--- src/rtl/instr_fetch_unit.sv ---
`default_nettype none
//------------------------------------------------------------------------------
// Module      : instr_fetch_unit
// Description : Sequential PC generator with a pipelined instruction-memory read
//               port, a small in-order instruction buffer and redirect/flush.
//               Optional macro IFU_COMPRESSED_CHECK_EN adds instr_illegal.
// Revision    : 1.0 - initial release
//------------------------------------------------------------------------------
module instr_fetch_unit #(
    parameter int              XLEN      = 32,
    parameter logic [XLEN-1:0] RESET_PC  = '0,
    parameter int              BUF_DEPTH = 2
) (
    input  logic            clk,
    input  logic            rst,
    output logic            imem_req_valid,
    input  logic            imem_req_ready,
    output logic [XLEN-1:0] imem_req_addr,
    input  logic            imem_resp_valid,
    input  logic [XLEN-1:0] imem_resp_data,
    input  logic            redirect_valid,
    input  logic [XLEN-1:0] redirect_pc,
    output logic            instr_valid,
    input  logic            instr_ready,
    output logic [XLEN-1:0] instr_data,
    output logic [XLEN-1:0] instr_pc,
`ifdef IFU_COMPRESSED_CHECK_EN
    output logic [6:0]      instr_opcode,
    output logic            instr_illegal
`else
    output logic [6:0]      instr_opcode
`endif
);

    localparam int                 c_PTR_W = $clog2(BUF_DEPTH);
    localparam int                 c_CNT_W = c_PTR_W + 1;
    localparam logic [c_CNT_W:0]   c_DEPTH = (c_CNT_W + 1)'(BUF_DEPTH);
    localparam logic [c_CNT_W-1:0] c_FULL  = c_CNT_W'(BUF_DEPTH);
    localparam logic [c_CNT_W-1:0] c_ONE   = c_CNT_W'(1);
    localparam logic [XLEN-1:0]    c_WORD  = XLEN'(4);

    logic [XLEN-1:0]    r_fetch_pc;
    logic [XLEN-1:0]    r_resp_pc;
    logic [c_CNT_W-1:0] r_outstanding;
    logic [c_CNT_W-1:0] r_drop_cnt;
    logic [c_CNT_W-1:0] r_count;
    logic [c_PTR_W-1:0] r_wr_ptr;
    logic [c_PTR_W-1:0] r_rd_ptr;
    logic [XLEN-1:0]    r_buf_data [BUF_DEPTH];
    logic [XLEN-1:0]    r_buf_pc   [BUF_DEPTH];

    logic               w_credit_ok;
    logic               w_req_fire;
    logic               w_resp_drop;
    logic               w_push;
    logic               w_pop;
    logic [XLEN-1:0]    w_redirect_pc;
    logic [c_CNT_W-1:0] w_out_nxt;
    logic [c_CNT_W-1:0] w_drop_nxt;
    logic [c_CNT_W-1:0] w_count_nxt;
    logic               w_unused;

    // Credit: reads in flight plus buffered words never exceed the buffer size.
    assign w_credit_ok    = ({1'b0, r_outstanding} + {1'b0, r_count}) < c_DEPTH;
    assign imem_req_valid = !rst && !redirect_valid && w_credit_ok;
    assign imem_req_addr  = r_fetch_pc;
    assign w_req_fire     = imem_req_valid && imem_req_ready;

    assign w_resp_drop    = imem_resp_valid && (r_drop_cnt != '0);
    assign w_push         = imem_resp_valid && !w_resp_drop && !redirect_valid;
    assign w_pop          = instr_valid && instr_ready && !redirect_valid;
    assign w_redirect_pc  = {redirect_pc[XLEN-1:2], 2'b00};
    assign w_unused       = ^redirect_pc[1:0];

    assign instr_valid  = (r_count != '0);
    assign instr_data   = r_buf_data[r_rd_ptr];
    assign instr_pc     = r_buf_pc[r_rd_ptr];
    assign instr_opcode = instr_data[6:0];
`ifdef IFU_COMPRESSED_CHECK_EN
    assign instr_illegal = instr_valid && (instr_data[1:0] != 2'b11);
`endif

    always_comb begin
        w_out_nxt   = r_outstanding;
        w_drop_nxt  = r_drop_cnt;
        w_count_nxt = r_count;

        if (w_req_fire) begin
            w_out_nxt = w_out_nxt + c_ONE;
        end
        if (imem_resp_valid) begin
            w_out_nxt = w_out_nxt - c_ONE;
        end

        // outstanding already covers reads marked for drop, so after a redirect
        // everything still in flight (minus this cycle's response) is discarded.
        if (redirect_valid) begin
            w_drop_nxt = imem_resp_valid ? (r_outstanding - c_ONE) : r_outstanding;
        end else if (w_resp_drop) begin
            w_drop_nxt = r_drop_cnt - c_ONE;
        end

        if (redirect_valid) begin
            w_count_nxt = '0;
        end else begin
            if (w_push) begin
                w_count_nxt = w_count_nxt + c_ONE;
            end
            if (w_pop) begin
                w_count_nxt = w_count_nxt - c_ONE;
            end
        end
    end

    always_ff @(posedge clk) begin
        if (rst) begin
            r_fetch_pc    <= RESET_PC;
            r_resp_pc     <= RESET_PC;
            r_outstanding <= '0;
            r_drop_cnt    <= '0;
            r_count       <= '0;
            r_wr_ptr      <= '0;
            r_rd_ptr      <= '0;
        end else begin
            r_outstanding <= w_out_nxt;
            r_drop_cnt    <= w_drop_nxt;
            r_count       <= w_count_nxt;

            if (redirect_valid) begin
                r_fetch_pc <= w_redirect_pc;
                r_resp_pc  <= w_redirect_pc;
                r_wr_ptr   <= '0;
                r_rd_ptr   <= '0;
            end else begin
                if (w_req_fire) begin
                    r_fetch_pc <= r_fetch_pc + c_WORD;
                end
                if (w_push) begin
                    r_resp_pc <= r_resp_pc + c_WORD;
                    r_wr_ptr  <= r_wr_ptr + 1'b1;
                end
                if (w_pop) begin
                    r_rd_ptr <= r_rd_ptr + 1'b1;
                end
            end

            assert (!(imem_resp_valid && (r_outstanding == '0)));
            assert (!(w_push && !w_pop && (r_count == c_FULL)));
        end
    end

    // Storage carries no reset; validity lives entirely in r_count.
    always_ff @(posedge clk) begin
        if (w_push) begin
            r_buf_data[r_wr_ptr] <= imem_resp_data;
            r_buf_pc[r_wr_ptr]   <= r_resp_pc;
        end
    end

endmodule
`default_nettype wire

--- config.mk ---
export PLATFORM = asap7
export DESIGN_NAME = instr_fetch_unit
export DESIGN_NICKNAME = d
export VERILOG_FILES = /design/src/rtl/instr_fetch_unit.sv
export SDC_FILE = /design/constraint.sdc
export NUM_CORES = 1
export LEC_CHECK = 0
export BUFFER_PORTS_ARGS = -buffer_cell BUFx2_ASAP7_75t_R
export CORE_MARGIN = 1
export CORE_UTILIZATION = 35
export CORNER = BC
export CTS_CLUSTER_DIAMETER = 8
export DETAILED_ROUTE_END_ITERATION = 10
export PLACE_DENSITY_LB_ADDON = 0.05
export SYNTH_ARGS = -nofsm -noshare
export SYNTH_HDL_FRONTEND = slang
export SYNTH_SLANG_ARGS = --single-unit
--- constraint.sdc ---
# times in ps, capacitances in fF
create_clock -name clk -period 220 [get_ports clk]
set_input_delay 22 -clock clk [delete_from_list [all_inputs] [get_ports clk]]
set_output_delay 22 -clock clk [all_outputs]
set_load 3 [all_outputs]
# == After elaboration in Yosys (flattened, before gate mapping) ==
# Memories as Yosys holds them, arrays and structs flattened. A register that Yosys moved wholly into a read port is not among the register bits.
# Index checks and enable logic that the tools add are counted.
# word_totals
elab_cells,58
register_bits,72
out_inout_bits,105
mem_bits_rw,128
inputBits,70
n_memories,2
# memory_table
name,words,word_bits,rd,rd_ports_with_merged_regs,wr,line,source
r_buf_data,2,32,1,1,1,49,logic [XLEN-1:0] r_buf_data [BUF_DEPTH];
r_buf_pc,2,32,1,1,1,50,logic [XLEN-1:0] r_buf_pc [BUF_DEPTH];
# classes
n_mux,18
addsub,11
order_cmp,1
reduce_logical,17
# op_table
operator,count
$mux W32,4
$add A32 B3 Y32 const B,2
$mux W2,8
$reduce_bool A2 Y1,5
$logic_and A1 B1 Y1,8
$sub A2 B1 Y2 const B,4
$mux W1,6
$add A2 B1 Y2 const B,2
$add A2 B2 Y3,1
$logic_not A1 Y1,3
$lt A3 B2 Y1 const B,1
$add A1 B1 Y1 const B,2
$reduce_or A2 Y1,1

# == Logic depth before layout (Yosys ltp) ==
# Gate-level depths: netlist of run 1.
# depth
depth_word,9
ltp_mapped,8
depth_no_buf,5

# == Least setup slack after synthesis of run 1 ==
# No wires, ideal clock.
# synth_timing
path_kind,reg2reg
from,register r_resp_pc[3]
to,register r_resp_pc[19]
t_arrival_ps,204.8
path_stages_with_launch,8
path_slack_ps,0.1
synth_period_minus_slack_ps,219.9
setup_time_ps,15.2
t_required_ps,204.8
path_cell_list,DFFHQNx1 OR4x1 BUFx6f OR3x1 BUFx6f OR4x1 XOR2x2 AO21x1
# synth_between
elab_chain_cells,3
# synth_lines
item,line,source
"start, declared",43,logic [XLEN-1:0] r_resp_pc;
"start signal, assigned",131,r_resp_pc <= w_redirect_pc;
"start signal, assigned",139,r_resp_pc <= r_resp_pc + c_WORD;
$add A32 B3 Y32,139,
$mux W32,138,if (w_push) begin
$mux W32,129,if (redirect_valid) begin
# Every way passes these cells. The select of a mux whose other input is x is not followed.
# A chain may end at the register's enable or synchronous reset.

==> run metrics, run 1 <==
Final Cycle Share=1.042; Worst Slack Setup Final=-9.341 ps; Final Max Slew Viols=0; Max Buffers Root-to-Sink=2; remaining global-route overflow=0; M2 WL=around 1600 um; Period minus WS final=approximately 230 ps; CP Max Fanout=8; largest net degree at the start of global routing=48; Crit Path Class=reg2out; Worst setup EP type=output port; DPL Wire Length=about 2400 um; RSZ-0062 raised after global routing=yes; DRC Markers=0; Highest Signal Layer=M5; CTS tree=built; M4 routed WL=about 250 um; Slowest-stage cell, CP=DFFHQNx3; async set-reset flop share out of synthesis=0; total chip power=4.646 mW; skew final=roughly 4.5 ps; Synth Flop Type=DFFHQNx1; worst hold slack=roughly 4 ps; outcome=finished with violations; PwrDens=about 25000 nW/um2; failing checks=negative setup slack; Die Footprint=491.8 um2; first-pass GRT wire length=about 5500 um; Core ar.=roughly 400 um2; M3 wire len=around 1600 um; detailed-route wire length per cell=2.128 um; Die H=~22 um; GRT Util Overall=0.08821; Buf/Inv on CP=3; via count=11130; Slew HR=0.6186; post-synthesis register bit count=~190; post-synthesis cell area=roughly 140 um2; crit-path max cell delay=53 ps; share of layout cells above drive strength 1=0.4704; Top delay family on crit path=buffers and inverters; Top Ports=about 180; antenna-violating nets left=0; CP cell instances=BUFx12f -> BUFx8 -> NAND2x1 -> OA21x2 -> BUFx2; clock-pin slew on the worst setup and hold paths=~14 ps; highest clock rate=approximately 4400 MHz; Root Buffer Master=BUFx4; Leak=between 100 and 150 nW; row cnt=74; insertion delay to the later sink of the worst-skew pair=65 ps; Worst Tran Pin Value=between 100 and 150 ps; peak supply drop=around 0.0067 V; fill cell count=approximately 2200; number of vias per cell=between 6 and 7; critical path data arrival time=roughly 210 ps; count of different cell masters after synthesis=32; Die Wd=approximately 22 um; YS warnings=1; # port buffers=168; Max Cap Viol=0; CTS buffer count=17; register area share after synthesis=0.3950; Req. time, crit path=approximately 200 ps; Fin. Hold Viols=0; P&R area growth vs syn=29.37%; ANT cells=0; vias in the first global route=10480; Starting Density=0.3541; DR iter-0 viols=approximately 140; Avg Synthesized Cell Area=0.1240 um2; H-tree depth=4; Final nets=roughly 1600; min-delay worst type=in2reg; GPL Wtd Cong=0.5367; DR pass1 iterations=4; final setup fails=69; Clock Sinks=~190; Total Wirelength=3546 um; Worst setup SP type=flop; Post-Syn Instances=roughly 1100
-- worst min-delay path, cell delays in order --
cell	delay (ps)
BUFx2	10
BUFx2	14
BUFx2	15
OAI21x1	6
AND4x1	12
-- report_power, final --
| part | switching (mW) | internal, mW |
|---|---|---|
| combinational | 0.607 | 0.796 |
| sequential | 0.169 | 1.75 |
| clock | 0.504 | 0.821 |
| total | 1.28 | 3.37 |
-- metal layers --
metal  vias to the layer above  global-route usage
M1                        4578                   -
M2                        6024              0.2103
M3                         440              0.1734
M4                          90             0.02610
M5                           0             0.02049
M6                           0                   0
M7                           -                   0
-- cell type report --
class	count	area (um2)	share of cell area
Multi-Input combinational cell	749	75.55	0.4099
Inverter	113	4.943	0.02681
Clock buffer	30	6.430	0.03488
Timing Repair Buffer	427	36.46	0.1978
Tie cell	4	0.1750	0.0009491
Sequential cell	193	56.31	0.3055
Tap cell	148	4.316	0.02341
Clock inverter	2	0.1458	0.0007910
-- logic make-up (layout without fill, tap and decap cells) --
group | Yosys count | in the layout | synth area share
compound gates | 341 | 341 | 0.2541
other cells | 1 | 4 | 0.0003070
simple gates | 395 | 395 | 0.2522
xor+xnor | 13 | 13 | 0.01463
buf+inv | 206 | 572 | 0.08380
flops | 193 | 193 | 0.3950
-- repair_timing --
item	4_1_cts	5_1_grt
setup buffers	2	1
endpoints found under the hold margin	128	0
hold buffers	169	0
resized for setup	77	32
cloned	6	1
setup endpoints to repair	69	73
pin swaps	1	2
-- flip-flops by register name, summed over array words and instances, names as in the netlist, named ones only --
signal,flops
r_count,2
r_resp_pc,30
r_drop_cnt,2
r_rd_ptr,1
r_buf_data,64
imem_req_addr,30
r_buf_pc,60
r_outstanding,2
r_wr_ptr,1
-- metrics by stage --
| step | util | instances | worst slack, ps | area (um2) | TNS [ps] |
|---|---|---|---|---|---|
| 4_1_cts | 0.4542 | 1664 | -12.42 | 182.8 | -647.9 |
| 3_3_place_gp | 0.3974 | 1455 | 4.749 | 159.9 | 0 |
| 6_report | 0.4580 | 1666 | -9.341 | 184.3 | -412.3 |
| 5_1_grt | 0.4580 | 1666 | -20.41 | 184.3 | -1118 |
| 3_5_place_dp | 0.3974 | 1455 | 3.780 | 159.9 | 0 |
| 2_1_floorplan | - | 1152 | 0.08021 | 142.6 | 0 |
-- Yosys cell counts, types with 9 or more instances --
| cell type | instances | area, um2 |
|---|---|---|
| OA21x2 | 146 | 14.90 |
| BUFx2 | 90 | 6.561 |
| OR4x1 | 28 | 2.858 |
| AOI21x1 | 36 | 4.199 |
| AND3x1 | 31 | 2.712 |
| OR5x1 | 9 | 1.050 |
| AO21x1 | 85 | 7.436 |
| NOR2x1 | 65 | 5.686 |
| INVx1 | 113 | 4.943 |
| AO32x1 | 21 | 2.449 |
| OR3x1 | 59 | 5.161 |
| OAI21x1 | 24 | 2.799 |
| AND2x2 | 46 | 4.024 |
| OR2x2 | 10 | 0.8748 |
| NAND2x1 | 129 | 11.28 |
| DFFHQNx1 | 193 | 56.28 |
-- worst paths after layout --
path / from / to / slack, ps / depth (start not counted)
max: flop / instr_data[15] / -9 / 5
min: instr_ready / r_count[1]$_SDFF_PP0_ / 4 / 5
max reg2reg: imem_req_addr[5]$_SDFFE_PP0P_ / imem_req_addr[22]$_SDFFE_PP0P_ / 6 / 5
min reg2reg: r_buf_pc[0][3]$_DFFE_PP_ / r_buf_pc[0][3]$_DFFE_PP_ / 38 / 1
-- layout by cell type (no fill, tap or decap), types with 4 or more instances in the layout --
cell	count
XOR2x2	5
OR5x1	8
AO21x1	85
NOR2x1	64
AND2x2	46
XNOR2x2	8
AO22x1	6
DFFHQNx1	192
AND3x1	31
BUFx4f	4
BUFx3	93
AOI211x1	4
OA211x2	8
AND4x1	7
OR2x2	10
AO32x1	21
NAND2x2	21
TIELOx1	4
AOI21x1	36
BUFx2	295
BUFx12f	4
NAND2x1	108
OAI21x1	24
INVx1	113
NOR3x1	5
OA21x2	146
BUFx10	18
BUFx24	4
OR4x1	28
BUFx6f	31
OR3x1	58
No activity file was read; power rests on OpenSTA's default activity.
==> run 2: changes to the inputs <==
Settings changed: CORE_UTILIZATION 35 to 52.
==> run 2 against run 1 <==
Effect of this change:
- the flow still finishes with violations (negative setup slack)
- critical path type unchanged
- non-clock buffer count increased by 3
- highest routed layer unchanged
- clock power down 14%
- combinational power is 4% higher
- global-route usage grew 2.1 points
- critical path depth did not move
- via count grew 0.36%
- sequential share of layout area shrank 0.058 points
- core utilization increased by 22 points
- power fell by 3.1%
- register-to-register slack gained 2 ps
- design area up 0.19%
- worst setup slack better by 4.1 ps
==> run metrics, run 2 (same netlist as run 1, synthesis figures left out) <==
first-pass GRT wire length=4967 um (was 5482 um); skew final=5.150 ps (was 4.519 ps); clock-pin slew on the worst setup and hold paths=15 ps (was 14 ps); share of layout cells above drive strength 1=0.4651 (was 0.4704); Core ar.=272.2 um2 (was 402.4 um2); cell count along the critical path=5 (unchanged); DRC Markers=0 (unchanged); final setup fails=69 (unchanged); Slew HR=0.6994 (was 0.6186); detailed-route wire length per cell=1.909 um (was 2.128 um); most frequent cells in the layout=BUFx2 (269), DFFHQNx1 (192), OA21x2 (146) (was BUFx2 (295), DFFHQNx1 (192), OA21x2 (146)); critical path data arrival time=203 ps (was 207 ps); RSZ-0062 raised after global routing=yes (unchanged); max reg flops=64 (unchanged); CP dominant cell by count=BUFx12f; Leak=121.8 nW (was 121.4 nW); Fin. Hold Viols=0 (unchanged); largest net degree at the start of global routing=53 (was 48); worst hold slack=1.939 ps (was 4.012 ps); DR iter-0 viols=212 (was 141); row cnt=61 (was 74); Period minus WS final=225.3 ps (was 229.3 ps); number of vias per cell=6.804 (was 6.682); DPL Wire Length=2045 um (was 2425 um); antenna-violating nets left=0 (unchanged); Starting Density=0.5236 (was 0.3541); insertion delay to the later sink of the worst-skew pair=64 ps (was 65 ps); P&R area growth vs syn=29.61% (was 29.37%); Die Wd=18.55 um (was 22.18 um); Crit Path Class=reg2out (unchanged); placed insts=1430 (was 1455); Clock Sinks=193 (unchanged); failing checks=negative setup slack (unchanged); commonest non-fill, non-tap cell in the layout=BUFx2 (unchanged); DR pass1 iterations=4 (unchanged); Slowest-stage cell, CP=DFFHQNx3 (unchanged); M4 routed WL=274 um (was 249 um); Final Non-Filler Cells=1642 (was 1666); Die Footprint=344.2 um2 (was 491.8 um2); Total Wirelength=3135 um (was 3546 um); highest clock rate=4439 MHz (was 4360 MHz); Most flops, register=r_buf_data (unchanged); CTS tree=built (unchanged); Top Ports=175 (unchanged); Req. time, crit path=198 ps (about the same); M2 WL=1262 um (was 1582 um); setup TNS=-197.6 ps (was -412.3 ps); Worst Tran Pin Value=96.20 ps (was 122.0 ps); CTS buffer count=17 (unchanged); # port buffers=168 (unchanged); Worst setup SP type=flop (unchanged); CP endpoint=instr_pc[26] (was instr_data[15]); GPL Wtd Cong=0.5476 (was 0.5367); via count=11170 (was 11130); Worst Slack Setup Final=-5.274 ps (was -9.341 ps); M3 wire len=1512 um (was 1634 um); Root Buffer Master=BUFx4 (unchanged); Buf/Inv on CP=3 (unchanged); min-delay worst type=in2reg (unchanged); Top delay family on crit path=flip-flops (was buffers and inverters); CP cell instances=BUFx12f -> BUFx12f -> NAND2x2 -> OA21x2 -> BUFx6f (was BUFx12f -> BUFx8 -> NAND2x1 -> OA21x2 -> BUFx2); vias in the first global route=10370 (was 10480); peak supply drop=0.01328 V (was 0.006699 V); Regs by FF count=r_buf_data x64, r_buf_pc x60 (unchanged); setup slack, reg-to-reg=7 ps (was 6 ps); Final Cycle Share=1.024 (was 1.042); ANT cells=0 (unchanged); remaining global-route overflow=0 (unchanged); Final Max Slew Viols=0 (unchanged); CP Max Fanout=9 (was 8); Max Buffers Root-to-Sink=2 (unchanged); PwrDens=24390 nW/um2 (was 25210 nW/um2); reg-to-reg endpoint=imem_req_addr[22]$_SDFFE_PP0P_ (unchanged); worst r2r src=imem_req_addr[5]$_SDFFE_PP0P_ (unchanged); Reg2Reg Depth=5 (unchanged); outcome=finished with violations (unchanged); Worst setup EP type=output port (unchanged); Die H=18.55 um (was 22.18 um); Final nets=1578 (was 1575); GRT Util Overall=0.1088 (was 0.08821); Max Cap Viol=0 (unchanged); H-tree depth=4 (unchanged); crit-path max cell delay=54 ps (was 53 ps)
run 2: cell types whose count changed in the layout (fill, tap and decap cells not counted), moves of 3 or more:
cell	previous run	this run
BUFx12	3	0
BUFx2	295	269
BUFx24	4	1
BUFx6f	31	54
INVx5	0	4
INVx8	0	3
NAND2x1	108	114
NAND2x2	21	15
run 2: worst register-to-register path: cells and delay by family (launching register included):
kind            cells  stage delay [ps]
simple gates        3              124
flops               1               39
compound gates      2               35
run 2: cell type report:
type | count | area, um2
clock buffer | 18 | 3.805
clock inverter | 13 | 2.406
fill | 1455 | 87.47
inverter | 113 | 4.943
multi-input combinational | 749 | 75.16
sequential | 193 | 56.31
tap | 122 | 3.558
tie | 4 | 0.1750
timing repair buffer | 430 | 38.33
run 2: stage by stage:
step / util / total power [mW] / setup WS [ps] / instance area (um2)
floorplan: - / 2.863 / 0.08021 / 142.6
global placement: 0.5853 / 3.128 / 9.145 / 159.3
detailed placement: 0.5853 / 3.134 / 7.007 / 159.3
CTS: 0.6733 / 4.486 / -4.680 / 183.2
global route: 0.6786 / 4.624 / -13.71 / 184.7
finish: 0.6786 / 4.504 / -5.274 / 184.7
run 2: worst min path at each step:
stage	end	from	cells past startpoint	slack [ps]
6_report	imem_req_addr[20]$_SDFFE_PP0P_	imem_req_ready	4	2
5_1_grt	imem_req_addr[20]$_SDFFE_PP0P_	imem_req_ready	4	0.7
4_1_cts	r_outstanding[1]$_SDFF_PP0_	imem_resp_valid	4	0.05
3_5_place_dp	r_resp_pc[17]$_SDFFE_PP0P_	rst	2	37
3_3_place_gp	r_resp_pc[17]$_SDFFE_PP0P_	rst	2	37
2_1_floorplan	r_resp_pc[5]$_SDFFE_PP0P_	redirect_pc[5]	2	25
run 2: routing by layer:
metal | vias to the layer above | global-route usage | part of all wire
M5 | 0 | 0.02531 | 0.027
M3 | 585 | 0.2176 | 0.48
M2 | 5916 | 0.2624 | 0.40
M6 | 0 | 0 | 0
M7 | - | 0 | 0
M1 | 4583 | - | -
M4 | 88 | 0.02569 | 0.087
run 2: timing repair:
item / in CTS / in global routing
endpoints found under the hold margin: 126 / 2
cloned: 8 / 2
setup endpoints to repair: 69 / 70
setup buffers: 2 / 0
pin swaps: 0 / 3
hold buffers: 167 / 2
resized for setup: 134 / 19
run 2: report_power, final:
group          total (mW)  leakage (nW)  internal [mW]  switching [mW]
Clock                1.14          5.07          0.549           0.589
Sequential           1.91          30.6           1.75           0.164
Combinational        1.45          86.1          0.842           0.613
Total                4.50           122           3.14            1.37
==> run 3: changes to the inputs <==
Settings changed: CELL_PAD_IN_SITES_DETAIL_PLACEMENT set to 1, CELL_PAD_IN_SITES_GLOBAL_PLACEMENT set to 2, CORE_UTILIZATION 52 to 41, CTS_BUF_LIST set to BUFx4_ASAP7_75t_R BUFx8_ASAP7_75t_R.
Clock period 220 ps to 290 ps, I/O delays scaled along.
==> run 3 against run 2 <==
Effect of this change:
- the flow now finishes without violations
- cell count fell by 6.0%
- worst setup slack improved by 19 ps
- combinational power fell by 38%
- sequential power down 24%
- clock power fell by 37%
- routed wire length grew 8.0%
- register-to-register slack improved by 42 ps
- critical path type unchanged
- largest power group unchanged
- highest routed layer unchanged
==> run metrics, run 3 (same netlist as run 1, synthesis figures left out) <==
ANT cells=0 (unchanged); Final nets=1464 (was 1578); Slew HR=0.6181 (was 0.6994); Leak=101.1 nW (was 121.8 nW); remaining global-route overflow=0 (unchanged); Req. time, crit path=261 ps (was 198 ps); Total Wirelength=3385 um (was 3135 um); DR pass1 iterations=4 (unchanged); first-pass GRT wire length=5282 um (was 4967 um); commonest non-fill, non-tap cell in the layout=BUFx2 (unchanged); most frequent cells in the layout=BUFx2 (287), DFFHQNx1 (192), OA21x2 (146) (was BUFx2 (269), DFFHQNx1 (192), OA21x2 (146)); share of layout cells above drive strength 1=0.4115 (was 0.4651); peak supply drop=0.005810 V (was 0.01328 V); Placed Area=155.0 um2 (was 159.3 um2); max reg flops=64 (unchanged); largest net degree at the start of global routing=44 (was 53); insertion delay to the later sink of the worst-skew pair=62 ps (was 64 ps); via count=10740 (was 11170); RSZ-0062 raised after global routing=no (was yes); PwrDens=18280 nW/um2 (was 24390 nW/um2); Worst Tran Pin Value=122.2 ps (was 96.20 ps); final core area utilization=0.4936 (was 0.6786); P&R area growth vs syn=18.15% (was 29.61%); Top delay family on crit path=flip-flops (unchanged); DPL Wire Length=2361 um (was 2045 um); vias in the first global route=10370 (about the same); Multi-input gate area=74.29 um2 (was 75.16 um2); Worst setup SP type=flop (unchanged); GRT Util Overall=0.09616 (was 0.1088); Regs by FF count=r_buf_data x64, r_buf_pc x60 (unchanged); # port buffers=168 (unchanged); FF/Latch Area=56.31 um2 (unchanged); Period minus WS final=276.4 ps; Max Buffers Root-to-Sink=2 (unchanged); Core ar.=341.1 um2 (was 272.2 um2); antenna-violating nets left=0 (unchanged); skew final=5.270 ps (was 5.150 ps); Final Non-Filler Cells=1543 (was 1642); Max Cap Viol=0 (unchanged); H-tree depth=4 (unchanged); Die Footprint=426.1 um2 (was 344.2 um2); Final Cycle Share=0.9529; placed insts=1392 (was 1430); Most flops, register=r_buf_data (unchanged); Final Max Slew Viols=0 (unchanged); CTS buffer count=17 (unchanged); Worst setup EP type=output port (unchanged); Buf/Inv on CP=2 (was 3); Slowest-stage cell, CP=DFFHQNx3 (unchanged); Root Buffer Master=BUFx4 (unchanged); Die H=20.64 um (was 18.55 um); GPL Wtd Cong=0.5434 (was 0.5476); critical path data arrival time=247 ps (was 203 ps); DR iter-0 viols=261 (was 212); worst hold slack=4.691 ps (was 1.939 ps); detailed-route wire length per cell=2.194 um (was 1.909 um); fill cell count=2414 (was 1455); final instance area=168.4 um2 (was 184.7 um2); Fin. Hold Viols=0 (unchanged); setup TNS=0 ps (was -197.6 ps); Starting Density=0.4178 (was 0.5236); row cnt=68 (was 61); number of vias per cell=6.960 (was 6.804); min-delay worst type=in2reg (unchanged); outcome=complete, no violations (was finished with violations); CTS tree=built (unchanged); DRC Markers=0 (unchanged); crit-path max cell delay=78 ps (was 54 ps); Clock Sinks=193 (unchanged); CP Max Fanout=28 (was 9); Top Ports=175 (unchanged); clock-pin slew on the worst setup and hold paths=17 ps (was 15 ps); CP cell instances=BUFx3 -> NAND2x1 -> OA21x2 -> BUFx2 (was BUFx12f -> BUFx12f -> NAND2x2 -> OA21x2 -> BUFx6f); Die Wd=20.64 um (was 18.55 um); Crit Path Class=reg2out (unchanged); final setup fails=0 (was 69); highest clock rate=about 3600 MHz
==> run 3: cell count changes in the layout (fill, tap and decap cells not counted), sizes merged <==
cell,change
BUF,-111
INV,+1
CKINVDC,-3
==> run 3: worst min-delay path: cells and delay by family <==
family	cells	cell delay (ps)
buf+inv	2	23
simple gates	1	14
compound gates	1	12
==> run 3: worst paths after layout <==
kind | startpoint | endpoint | slack (ps) | cells past startpoint
min reg2reg | r_buf_pc[0][8]$_DFFE_PP_ | r_buf_pc[0][8]$_DFFE_PP_ | 38 | 1
max reg2reg | imem_req_addr[3]$_SDFFE_PP0P_ | imem_req_addr[20]$_SDFFE_PP0P_ | 50 | 6
max | flop | instr_data[1] | 14 | 4
min | imem_resp_data[7] | r_buf_data[1][7]$_DFFE_PP_ | 5 | 4
==> run 3: what timing repair did <==
action,in CTS,in global routing
hold buffers,106,13
setup buffers,0,0
endpoints found under the hold margin,118,17
resized for setup,0,0
==> run 3: power by group <==
part           internal [mW]  switching [mW]
combinational          0.484           0.414
sequential              1.32           0.135
clock                  0.336           0.383
total                   2.14           0.933
==> run 3: metrics by stage <==
stage | total power [mW] | setup WS (ps)
6_report | 3.078 | 13.65
3_5_place_dp | 2.363 | 50.57
5_1_grt | 3.172 | 2.922
4_1_cts | 3.100 | 15.33
3_3_place_gp | 2.357 | 52.24
2_1_floorplan | 2.172 | 70.08
==> run 3: final cells by class <==
type                    count  area share
multi-input cells         749      0.4412
tie cells                   4    0.001039
clock buffers              21     0.02096
clock inverters            11    0.006928
flip-flops and latches    193      0.3345
repair buffers            316      0.1425
well taps                 136     0.02356
inverters                 113     0.02936
==> run 3: routing by layer <==
metal	vias up	global-route usage	routed length, um
M7	-	0	0
M6	0	0	0
M5	0	0.02223	97
M4	110	0.02405	161
M3	395	0.2038	1720
M2	5878	0.2155	1406
M1	4356	-	-
